## config.mk

```make
export PLATFORM = asap7
export DESIGN_NAME = menu_ctrl
export DESIGN_NICKNAME = d
export VERILOG_FILES = /design/src/rtl/menu_ctrl.sv
export SDC_FILE = /design/constraint.sdc
export NUM_CORES = 1
export LEC_CHECK = 0
export ABC_AREA = 0
export BUFFER_PORTS_ARGS = -buffer_cell BUFx4_ASAP7_75t_R
export CAP_MARGIN = 15
export CORE_MARGIN = 1
export CORE_UTILIZATION = 30
export CORNER = TC
export CTS_CLUSTER_DIAMETER = 8
export CTS_CLUSTER_SIZE = 24
export DETAILED_ROUTE_END_ITERATION = 16
export PLACE_DENSITY_LB_ADDON = 0.1
export SETUP_SLACK_MARGIN = 10.0
export SYNTH_ARGS = -nofsm -noshare
export SYNTH_HDL_FRONTEND = slang
export SYNTH_SLANG_ARGS = --single-unit
```

## constraint.sdc

```tcl
# times in ps, capacitances in fF
create_clock -name clk -period 300 [get_ports clk]
set_input_delay 45 -clock clk [delete_from_list [all_inputs] [get_ports clk]]
set_output_delay 45 -clock clk [all_outputs]
set_load 2 [all_outputs]
```

## src/rtl/menu_ctrl.sv

```systemverilog
// rtl/menu_ctrl.sv - push-button front end and mode/song selection FSM for the music player
//
// Ports:
//   clk        in   system clock
//   rst        in   synchronous active-high reset
//   btn_next   in   raw button, asynchronous, active high
//   btn_ok     in   raw button, asynchronous, active high
//   btn_back   in   raw button, asynchronous, active high
//   song_done  in   one-cycle pulse from the player engine at end of song
//   state      out  [2:0] mode code (free/auto/stdy/play/set)
//   song       out  [2:0] selected song index
//   phase      out  [1:0] 0 BROWSE, 1 SONG, 2 ACTIVE
//   active     out  high while phase is ACTIVE
//   start      out  one-cycle strobe on entry to ACTIVE
//   stop       out  one-cycle strobe on exit from ACTIVE
module menu_ctrl #(
  parameter int DEBOUNCE_CYCLES = 2_000_000,
  parameter int NUM_SONGS       = 2
) (
  input  logic       clk,
  input  logic       rst,
  input  logic       btn_next,
  input  logic       btn_ok,
  input  logic       btn_back,
  input  logic       song_done,
  output logic [2:0] state,
  output logic [2:0] song,
  output logic [1:0] phase,
  output logic       active,
  output logic       start,
  output logic       stop
);

  localparam logic [2:0] FREE_MODE = 3'd0;
  localparam logic [2:0] AUTO_MODE = 3'd1;
  localparam logic [2:0] STDY_MODE = 3'd2;
  localparam logic [2:0] PLAY_MODE = 3'd3;
  localparam logic [2:0] SET_MODE  = 3'd4;

  localparam int         CW        = $clog2(DEBOUNCE_CYCLES + 1);
  localparam logic [CW-1:0] CNT_MAX = CW'(DEBOUNCE_CYCLES - 1);
  localparam logic [2:0] SONG_LAST = 3'(NUM_SONGS - 1);

  // Button index within the packed vectors below.
  localparam int B_NEXT = 0;
  localparam int B_OK   = 1;
  localparam int B_BACK = 2;

  typedef enum logic [1:0] {
    PH_BROWSE = 2'd0,
    PH_SONG   = 2'd1,
    PH_ACTIVE = 2'd2
  } phase_t;

  logic [2:0]    raw;
  logic [2:0]    sync1_q;
  logic [2:0]    sync2_q;
  logic [2:0]    deb_q;
  logic [CW-1:0] cnt_q [3];
  logic [2:0]    press_q;
  logic          done_q;

  phase_t        phase_q;
  logic [2:0]    state_q;
  logic [2:0]    song_q;
  logic          active_q;
  logic          start_q;
  logic          stop_q;

  assign raw = {btn_back, btn_ok, btn_next};

  function automatic logic [2:0] next_mode(input logic [2:0] m);
    case (m)
      FREE_MODE: next_mode = AUTO_MODE;
      AUTO_MODE: next_mode = STDY_MODE;
      STDY_MODE: next_mode = PLAY_MODE;
      PLAY_MODE: next_mode = SET_MODE;
      default:   next_mode = FREE_MODE;
    endcase
  endfunction

  function automatic logic uses_song(input logic [2:0] m);
    uses_song = (m == AUTO_MODE) || (m == STDY_MODE) || (m == PLAY_MODE);
  endfunction

  // Synchroniser + debounce. The press event is registered on the same
  // edge the debounced level rises, so the FSM acts one edge later.
  always_ff @(posedge clk) begin
    if (rst) begin
      sync1_q <= '0;
      sync2_q <= '0;
      deb_q   <= '0;
      press_q <= '0;
      done_q  <= 1'b0;
      for (int i = 0; i < 3; i++) cnt_q[i] <= '0;
    end else begin
      sync1_q <= raw;
      sync2_q <= sync1_q;
      done_q  <= song_done;
      for (int i = 0; i < 3; i++) begin
        press_q[i] <= 1'b0;
        if (sync2_q[i] == deb_q[i]) begin
          cnt_q[i] <= '0;
        end else if (cnt_q[i] == CNT_MAX) begin
          deb_q[i]   <= sync2_q[i];
          cnt_q[i]   <= '0;
          press_q[i] <= sync2_q[i];
        end else begin
          cnt_q[i] <= cnt_q[i] + CW'(1);
        end
      end
    end
  end

  // Mode/song FSM. Event priority is back > ok > next; in ACTIVE, back
  // also wins over song_done so only one stop strobe is issued.
  always_ff @(posedge clk) begin
    if (rst) begin
      phase_q  <= PH_BROWSE;
      state_q  <= FREE_MODE;
      song_q   <= 3'd0;
      active_q <= 1'b0;
      start_q  <= 1'b0;
      stop_q   <= 1'b0;
    end else begin
      start_q <= 1'b0;
      stop_q  <= 1'b0;
      case (phase_q)
        PH_BROWSE: begin
          if (press_q[B_BACK]) begin
            phase_q <= PH_BROWSE;
          end else if (press_q[B_OK]) begin
            if (uses_song(state_q)) begin
              phase_q <= PH_SONG;
            end else begin
              phase_q  <= PH_ACTIVE;
              active_q <= 1'b1;
              start_q  <= 1'b1;
            end
          end else if (press_q[B_NEXT]) begin
            state_q <= next_mode(state_q);
          end
        end
        PH_SONG: begin
          if (press_q[B_BACK]) begin
            phase_q <= PH_BROWSE;
          end else if (press_q[B_OK]) begin
            phase_q  <= PH_ACTIVE;
            active_q <= 1'b1;
            start_q  <= 1'b1;
          end else if (press_q[B_NEXT]) begin
            song_q <= (song_q >= SONG_LAST) ? 3'd0 : song_q + 3'd1;
          end
        end
        PH_ACTIVE: begin
          if (press_q[B_BACK]) begin
            phase_q  <= PH_BROWSE;
            active_q <= 1'b0;
            stop_q   <= 1'b1;
          end else if (done_q && uses_song(state_q)) begin
            phase_q  <= PH_SONG;
            active_q <= 1'b0;
            stop_q   <= 1'b1;
          end
        end
        default: begin
          phase_q  <= PH_BROWSE;
          active_q <= 1'b0;
        end
      endcase
    end
  end

  assign state  = state_q;
  assign song   = song_q;
  assign phase  = phase_q;
  assign active = active_q;
  assign start  = start_q;
  assign stop   = stop_q;

endmodule

```

==> summary.txt, run 1 <==
Top cell family by delay on the critical path = simple AND/OR/NAND/NOR gates
Root Driver = BUFx4
Vias in the first global route = 3,222
CTS H-tree depth = 3
Final Skew = 4.922 ps
Setup TNS = 0 ps
Max IR drop VDD = 2308 uV
Num ports = 17
Final Power = 577.8 uW
Post-Syn Area = 53.04 um^2
Clk slew on worst S/H paths = 28 ps
Buf+Inv Stages, Crit Path = 1
Mapped Cells = 391
Status = complete, no violations
Pwr dens = 9102 nW/um^2
Most area-consuming cells after synthesis = DFFHQNx1 (47%), AND3x1 (7.9%), NAND2x1 (6.4%)
Most used cell, CP = OR4x1
Clock buffer depth = 2
CP startpoint = cnt_q[1][4]
Commonest non-fill, non-tap cell in the layout = DFFHQNx1
Clock sinks = 85
Finished Cell Area = 63.48 um^2
Vias/cell = 6.099
Most frequent cells in the layout = DFFHQNx1 (85), BUFx3 (49), AND3x1 (48)
Gpl congestion = 0.5290
Setup Slack @ Placement = 5.754 ps
Least-Margin Pin Slew = 66.99 ps
Vias = 3,403
Setup crit start kind = flop
Max-Cap Viols = 0
# diodes = 0
Final setup margin = 11.24 ps
Router iterations before antenna repair = 3
Average routed wire per standard cell = 1.547 um
Hold Path Class = in -> reg
Cell chain of the critical path = OR5x1 -> OR4x1 -> OR4x1 -> BUFx3 -> OR3x1 -> AND3x1
Arr. time, crit path = 356 ps
First-iteration detailed-routing DRC count = 93
Ys async rst share = 0%
Hold Vio Cnt, Final = 0
CTS Buf Count = 9
Slowest cell delay on critical path = 59 ps
Starting Density = 30.94%
Die height = 15.30 um
Worst EP required = 367 ps
Crit. End Element = flop
Slew Limit Fails = 0
R2r startpoint = cnt_q[1][4]
Dominant synthesized flop cell = DFFHQNx1
RSZ-0062 raised after global routing = true
Rel. slew slack = 79.07%
Row cnt = 48
Final HPWL DP = 608.6 um
Crit path kind = reg -> reg
Overall Global Routing Usage = 4.841%
Yosys top cell by area = DFFHQNx1
Overall die width = 15.30 um
IO buf count = 14
CP max FO = 6
Worst skew pair latency = 65 ps
Slowest cell on crit path = DFFHQNx1
Final ANT Viol Nets = 0
CTS tree = done
Syn_area_per_cell = 0.1357 um^2
YS warnings = 1
Min Tclk post-route = 288.8 ps
Register bit total from synthesis = 85
Cell variety after synth = 27
Share of layout cells above drive strength 1 = 33.33%
Residual DRC count = 0
Leak = 63.74 nW
Final WL = 863 um
# setup viols final = 0
Layout area overhead = 19.68%
Max Freq = 3.463 GHz
Core Region = 171.5 um^2
Hold_sp = rst
Grt total ovfl = 0
Final Cycle Share = 96.25%
Largest net degree at the start of global routing = 21
Post-synthesis sequential area ratio = 46.73%
Global-route wire length before repair = 1450 um
Post-synth top area share = 46.73%
DIE AREA = 234.0 um^2
Nets@finish = 464
Placed cell area = 59.85 um^2
report_power, final:
part           leakage (nW)  internal, mW  switching, mW
Combinational          42.6       0.00676        0.00658
Sequential             18.6         0.334       0.000984
Clock                  2.51         0.110          0.119
Total                  63.7         0.451          0.127
cells by family after synthesis:
kind of cell	after synthesis	synth area share [%]
other	1	0.08246
and+or+nand+nor	204	35.65
buffers and inverters	52	5.498
AOI/OAI and AO/OA	31	6.570
DFF	85	46.73
xor gates and xnor gates	18	5.470
registers in the layout, summed over array words and instances (netlist names):
signal,count
cnt_q,63
sync2_q,3
active,1
song,1
stop,1
start,1
state,3
done_q,1
press_q,3
deb_q,3
sync1_q,3
phase,2
path summary, 6_finish.rpt:
kind                  endpoint  slack, ps  depth (start not counted)
setup / recovery  cnt_q[1][20]         11                          6
hold / removal      sync2_q[1]         18                          3
hold reg to reg     sync2_q[0]         46                          1
setup reg to reg  cnt_q[1][20]         11                          6
per-layer routing:
| layer | track usage (%) | wire (um) |
|---|---|---|
| M2 | 10.96 | 396 |
| M3 | 9.139 | 403 |
| M4 | 1.727 | 39 |
| M5 | 1.904 | 23 |
| M6 | 0 | 0 |
| M7 | 0 | 0 |
synthesized netlist by cell type, types with 7 or more instances:
master and number:
DFFHQNx1 85, AND3x1 48, NAND2x1 39, INVx1 34, OR3x1 23, AND2x2 22
OR4x1 20, BUFx2 14, OAI21x1 13, XOR2x2 13, OR2x2 12, AND4x1 11
NOR2x1 11, OR5x1 8, OA211x2 7
worst min-delay path, stage by stage:
cell and delay, ps:
BUFx2 13, BUFx4 29, NOR2x1 12
metrics by stage:
stage	cells	utilization (%)	hold slack, ps
global route	558	37.02	12.84
finish	558	37.02	17.66
floorplan	392	-	48.79
CTS	553	36.66	15.25
global placement	528	34.91	49.69
detailed placement	528	34.91	49.41
layout make-up:
cell class | instances | area, um^2
clock inverters | 3 | 0.4957
repair buffers | 73 | 6.751
inverters | 34 | 1.487
fillers | 811 | 108.0
multi-input cells | 253 | 25.44
clock buffers | 12 | 1.633
tie cells | 2 | 0.08748
flip-flops and latches | 85 | 24.79
well taps | 96 | 2.799
timing repair:
item / in CTS / in global routing
resized for setup: 1 / 3
pin swaps: 6 / 12
setup buffers: 5 / 5
hold buffers: 5 / 0
endpoints found under the hold margin: 7 / 0
setup endpoints to repair: 17 / 20
No activity file was read; power rests on OpenSTA's default activity.
==> run 2: changes to the inputs <==
--- a/config.mk
+++ b/config.mk
@@ -15,6 +15,7 @@
 export CTS_CLUSTER_SIZE = 24
 export DETAILED_ROUTE_END_ITERATION = 16
 export PLACE_DENSITY_LB_ADDON = 0.1
+export RECOVER_POWER = 100
 export SETUP_SLACK_MARGIN = 10.0
 export SYNTH_ARGS = -nofsm -noshare
 export SYNTH_HDL_FRONTEND = slang
==> summary.txt, run 2 (synthesis results as in run 1) <==
Worst skew pair latency = 66 ps (was 65 ps)
Global-route wire length before repair = 1450 um (unchanged)
Clock sinks = 85 (unchanged)
Most frequent cells in the layout = DFFHQNx1 (85), AND3x1 (48), BUFx3 (41) (was DFFHQNx1 (85), BUFx3 (49), AND3x1 (48))
CTS Buf Count = 9 (unchanged)
Slowest cell delay on critical path = 55 ps (was 59 ps)
Least-Margin Pin Slew = 66.99 ps (about the same)
Combinational fraction of design power = 2.2% (was 2.3%)
Pwr dens = 9130 nW/um^2 (was 9102 nW/um^2)
Final Skew = 4.927 ps (was 4.922 ps)
Residual DRC count = 0 (unchanged)
Vias in the first global route = 3,222 (unchanged)
Seq pwr share = 58.0% (about the same)
Root Driver = BUFx4 (unchanged)
# diodes = 0 (unchanged)
CP max FO = 10 (was 6)
Cell internal pwr = 450.7 uW (was 451.1 uW)
Final ANT Viol Nets = 0 (unchanged)
NetSw = 126.7 uW (was 126.6 uW)
Setup crit start kind = flop (unchanged)
Max IR drop VDD = 2325 uV (was 2308 uV)
Leak = 62.92 nW (was 63.74 nW)
Crit path kind = reg -> reg (unchanged)
Clk slew on worst S/H paths = 27 ps (was 28 ps)
CTS tree = done (unchanged)
Final HPWL DP = 608.6 um (unchanged)
Row cnt = 48 (unchanged)
RSZ-0062 raised after global routing = true (unchanged)
Footprint of the multi-input gates = 25.43 um^2 (was 25.44 um^2)
Largest net degree at the start of global routing = 21 (unchanged)
Starting Density = 30.94% (unchanged)
Clock network power share = 39.7% (about the same)
Die height = 15.30 um (unchanged)
Number of flip-flops in the largest register = 63 (unchanged)
Gpl congestion = 0.5290 (unchanged)
Grt total ovfl = 0 (unchanged)
Final core utilization = 36.89% (was 37.02%)
Hold Vio Cnt, Final = 0 (unchanged)
Num ports = 17 (unchanged)
Cell chain of the critical path = OR5x1 -> OR5x1 -> BUFx2 -> BUFx3 -> OR3x1 -> NAND2x1 -> AND3x1 (was OR5x1 -> OR4x1 -> OR4x1 -> BUFx3 -> OR3x1 -> AND3x1)
Vias = 3,401 (was 3,403)
Core Region = 171.5 um^2 (unchanged)
Max-Cap Viols = 0 (unchanged)
Final WL = 863 um (unchanged)
Overall die width = 15.30 um (unchanged)
Slew Limit Fails = 0 (unchanged)
Overall Global Routing Usage = 4.841% (unchanged)
Biggest register = cnt_q (unchanged)
Layout area overhead = 19.24% (was 19.68%)
Status = complete, no violations (unchanged)
Crit. End Element = flop (unchanged)
Average routed wire per standard cell = 1.547 um (unchanged)
Register area = 24.79 um^2 (unchanged)
Hold Path Class = in -> reg (unchanged)
Share of layout cells above drive strength 1 = 33.12% (was 33.33%)
Clock buffer depth = 2 (unchanged)
Sw frac = 21.94% (was 21.91%)
Final Cycle Share = 96.68% (was 96.25%)
Slowest cell on crit path = DFFHQNx1 (unchanged)
Worst EP required = 353 ps (was 367 ps)
Max Freq = 3.448 GHz (was 3.463 GHz)
First-iteration detailed-routing DRC count = 79 (was 93)
Most used cell, CP = OR5x1 (was OR4x1)
DIE AREA = 234.0 um^2 (unchanged)
Router iterations before antenna repair = 3 (unchanged)
IO buf count = 14 (unchanged)
Vias/cell = 6.095 (was 6.099)
# setup viols final = 0 (unchanged)
Setup TNS = 0 ps (unchanged)
Rel. slew slack = 79.07% (about the same)
Commonest non-fill, non-tap cell in the layout = DFFHQNx1 (unchanged)
CTS H-tree depth = 3 (unchanged)
Min Tclk post-route = 290.0 ps (was 288.8 ps)
Nets@finish = 464 (unchanged)
Arr. time, crit path = 343 ps (was 356 ps)
Fillers = 816 (was 811)
-- run 2: what timing repair did --
item / 4_1_cts / 5_1_grt
pin swaps: 6 / 12
hold buffers: 5 / 0
hold endpoints to repair: 7 / 0
setup endpoints to repair: 17 / 20
setup buffers: 5 / 5
gates resized for setup: 1 / 3
-- run 2: worst paths after layout --
kind | from | endpoint | slack, ps | cells after the start
min | btn_next | sync1_q[0] | 19 | 3
max | cnt_q[0][0] | cnt_q[0][11] | 10 | 7
min reg2reg | sync1_q[0] | sync2_q[0] | 46 | 1
max reg2reg | cnt_q[0][0] | cnt_q[0][11] | 10 | 7
-- run 2: metrics by stage --
step	cell area (um^2)	hold WS, ps	power (mW)	worst slack, ps	instances
2_1_floorplan	53.11	48.79	0.3580	-18.82	392
3_3_place_gp	59.85	49.69	0.3618	9.197	528
3_5_place_dp	59.85	49.41	0.3617	5.754	528
4_1_cts	62.85	15.25	0.5844	9.834	553
5_1_grt	63.25	12.84	0.5939	2.273	558
6_report	63.25	19.25	0.5775	9.975	558
-- run 2: layer usage --
metal / global-route usage, % / wire [um] / up-vias
M6: 0 / 0 / 0
M3: 9.139 / 404 / 75
M7: 0 / 0 / -
M5: 1.904 / 23 / 0
M4: 1.727 / 37 / 15
M2: 10.96 / 397 / 1845
M1: - / - / 1466
-- run 2: cell type report --
class	count	share of cell area (%)
multi-input combinational	253	40.20
timing repair buffer	73	10.33
clock inverter	3	0.7838
tie	2	0.1383
tap	96	4.426
clock buffer	12	2.582
inverter	34	2.351
sequential	85	39.19
-- run 2: critical path, delay by kind of cell (launching register included) --
| family | cells | cell delay [ps] |
|---|---|---|
| simple gates | 5 | 164 |
| buf+inv | 2 | 59 |
| flops | 1 | 55 |
-- run 2: power by group through the flow --
stage | Sequential, mW | Combinational, mW | Clock, mW
2_1_floorplan | 0.350 | 0.00800 | 0
6_report | 0.335 | 0.0129 | 0.229
5_1_grt | 0.335 | 0.0138 | 0.245
3_3_place_gp | 0.350 | 0.0120 | 0
4_1_cts | 0.335 | 0.0131 | 0.236
3_5_place_dp | 0.350 | 0.0119 | 0
==> run 3: changes to the inputs <==
--- a/config.mk
+++ b/config.mk
@@ -9,7 +9,7 @@
 export BUFFER_PORTS_ARGS = -buffer_cell BUFx4_ASAP7_75t_R
 export CAP_MARGIN = 15
 export CORE_MARGIN = 1
-export CORE_UTILIZATION = 30
+export CORE_UTILIZATION = 48
 export CORNER = TC
 export CTS_CLUSTER_DIAMETER = 8
 export CTS_CLUSTER_SIZE = 24
==> summary.txt, run 3 (synthesis results as in run 1) <==
Status = complete, no violations (unchanged)
Vias = 3,486 (was 3,401)
Pwr dens = 9211 nW/um^2 (was 9130 nW/um^2)
Nets@finish = 462 (was 464)
Setup TNS = 0 ps (unchanged)
Leak = 61.88 nW (was 62.92 nW)
Final Power = 572.1 uW (was 577.5 uW)
Clock sinks = 85 (unchanged)
Gpl congestion = 0.5018 (was 0.5290)
Final core utilization = 57.79% (was 36.89%)
Final WL = 803 um (was 863 um)
Commonest non-fill, non-tap cell in the layout = DFFHQNx1 (unchanged)
Starting Density = 49.35% (was 30.94%)
WHS = 11.27 ps (was 19.25 ps)
IO buf count = 14 (unchanged)
CP max FO = 7 (was 10)
Residual DRC count = 0 (unchanged)
Crit. End Element = flop (unchanged)
Number of flip-flops in the largest register = 63 (unchanged)
Placed cell area = 59.27 um^2 (was 59.85 um^2)
CTS Buf Count = 9 (unchanged)
RSZ-0062 raised after global routing = true (unchanged)
R2R Setup Slk = 12 ps (was 10 ps)
Least-Margin Pin Slew = 66.81 ps (was 66.99 ps)
Final ANT Viol Nets = 0 (unchanged)
Clk slew on worst S/H paths = 44 ps (was 27 ps)
Hold Path Class = in -> reg (unchanged)
Router iterations before antenna repair = 4 (was 3)
Vias in the first global route = 3,343 (was 3,222)
Worst EP required = 360 ps (was 353 ps)
Num ports = 17 (unchanged)
DIE AREA = 156.6 um^2 (was 234.0 um^2)
Max-Cap Viols = 0 (unchanged)
Post-Layout Cell Count = 537 (was 558)
Final setup margin = 11.87 ps (was 9.975 ps)
Die height = 12.51 um (was 15.30 um)
Row cnt = 38 (was 48)
Final Cycle Share = 96.04% (was 96.68%)
Final Skew = 7.038 ps (was 4.927 ps)
Share of layout cells above drive strength 1 = 32.97% (was 33.12%)
Finished Cell Area = 62.11 um^2 (was 63.25 um^2)
# diodes = 0 (unchanged)
Setup Slack @ Placement = -2.039 ps (was 5.754 ps)
Cells after DPL = 508 (was 528)
First-iteration detailed-routing DRC count = 78 (was 79)
CTS tree = done (unchanged)
Max Freq = 3.471 GHz (was 3.448 GHz)
Hold Vio Cnt, Final = 0 (unchanged)
Rel. slew slack = 79.12% (was 79.07%)
Vias/cell = 6.492 (was 6.095)
# setup viols final = 0 (unchanged)
Average routed wire per standard cell = 1.495 um (was 1.547 um)
Arr. time, crit path = 348 ps (was 343 ps)
Final HPWL DP = 560.1 um (was 608.6 um)
Global-route wire length before repair = 1373 um (was 1450 um)
CTS H-tree depth = 3 (unchanged)
Worst skew pair latency = 69 ps (was 66 ps)
Max IR drop VDD = 5156 uV (was 2325 uV)
Layout area overhead = 17.10% (was 19.24%)
Grt total ovfl = 0 (unchanged)
Overall Global Routing Usage = 6.744% (was 4.841%)
Most frequent cells in the layout = DFFHQNx1 (85), AND3x1 (48), NAND2x1 (39) (was DFFHQNx1 (85), AND3x1 (48), BUFx3 (41))
Clock buffer depth = 2 (unchanged)
Min Tclk post-route = 288.1 ps (was 290.0 ps)
Largest net degree at the start of global routing = 21 (unchanged)
Overall die width = 12.51 um (was 15.30 um)
Core Region = 107.5 um^2 (was 171.5 um^2)
Setup crit start kind = flop (unchanged)
Biggest register = cnt_q (unchanged)
Crit path kind = reg -> reg (unchanged)
Root Driver = BUFx2 (was BUFx4)
Slew Limit Fails = 0 (unchanged)
[run 3: changes by cell type in the layout (fill, tap and decap cells not counted), moves of 2 or more]
cell    before  now
BUFx3       41   38
BUFx4       22   13
BUFx2       16   29
BUFx4f       2    0
[run 3: repair_timing]
item | in CTS | in global routing
cloned | 1 | 0
gates resized for setup | 2 | 0
pin swaps | 7 | 9
endpoints found under the hold margin | 8 | 0
endpoints found under the setup margin | 11 | 12
hold buffers | 5 | 0
setup buffers | 3 | 4
[run 3: cell type report]
cell class | instances | area (um^2)
Fill cell | 593 | 45.37
Multi-Input combinational cell | 254 | 25.49
Sequential cell | 85 | 24.79
Timing Repair Buffer | 70 | 6.109
Tap cell | 76 | 2.216
Clock buffer | 13 | 1.677
Inverter | 34 | 1.487
Clock inverter | 3 | 0.2624
Tie cell | 2 | 0.08748
[run 3: power by group]
group | switching, mW | internal, mW
combinational | 0.00633 | 0.00612
clock | 0.118 | 0.108
sequential | 0.000968 | 0.333
total | 0.125 | 0.447
[run 3: layer usage]
layer,wire [um],track usage (%)
M7,0,0
M6,0,0
M5,18,2.531
M4,38,1.927
M3,397,13.34
M2,348,15.24
[run 3: worst max-delay path, cell delays in order (launching register included)]
cell and delay (ps):
DFFHQNx1 60, OR5x1 52, OR4x1 55, OR4x1 56, XOR2x2 38, AND2x2 19
[run 3: worst paths after layout]
| kind | start | end | cells past startpoint |
|---|---|---|---|
| min reg2reg | sync1_q[0] | sync2_q[0] | 1 |
| max | cnt_q[1][1] | cnt_q[1][19] | 5 |
| max reg2reg | cnt_q[1][1] | cnt_q[1][19] | 5 |
| min | song_done | done_q | 3 |
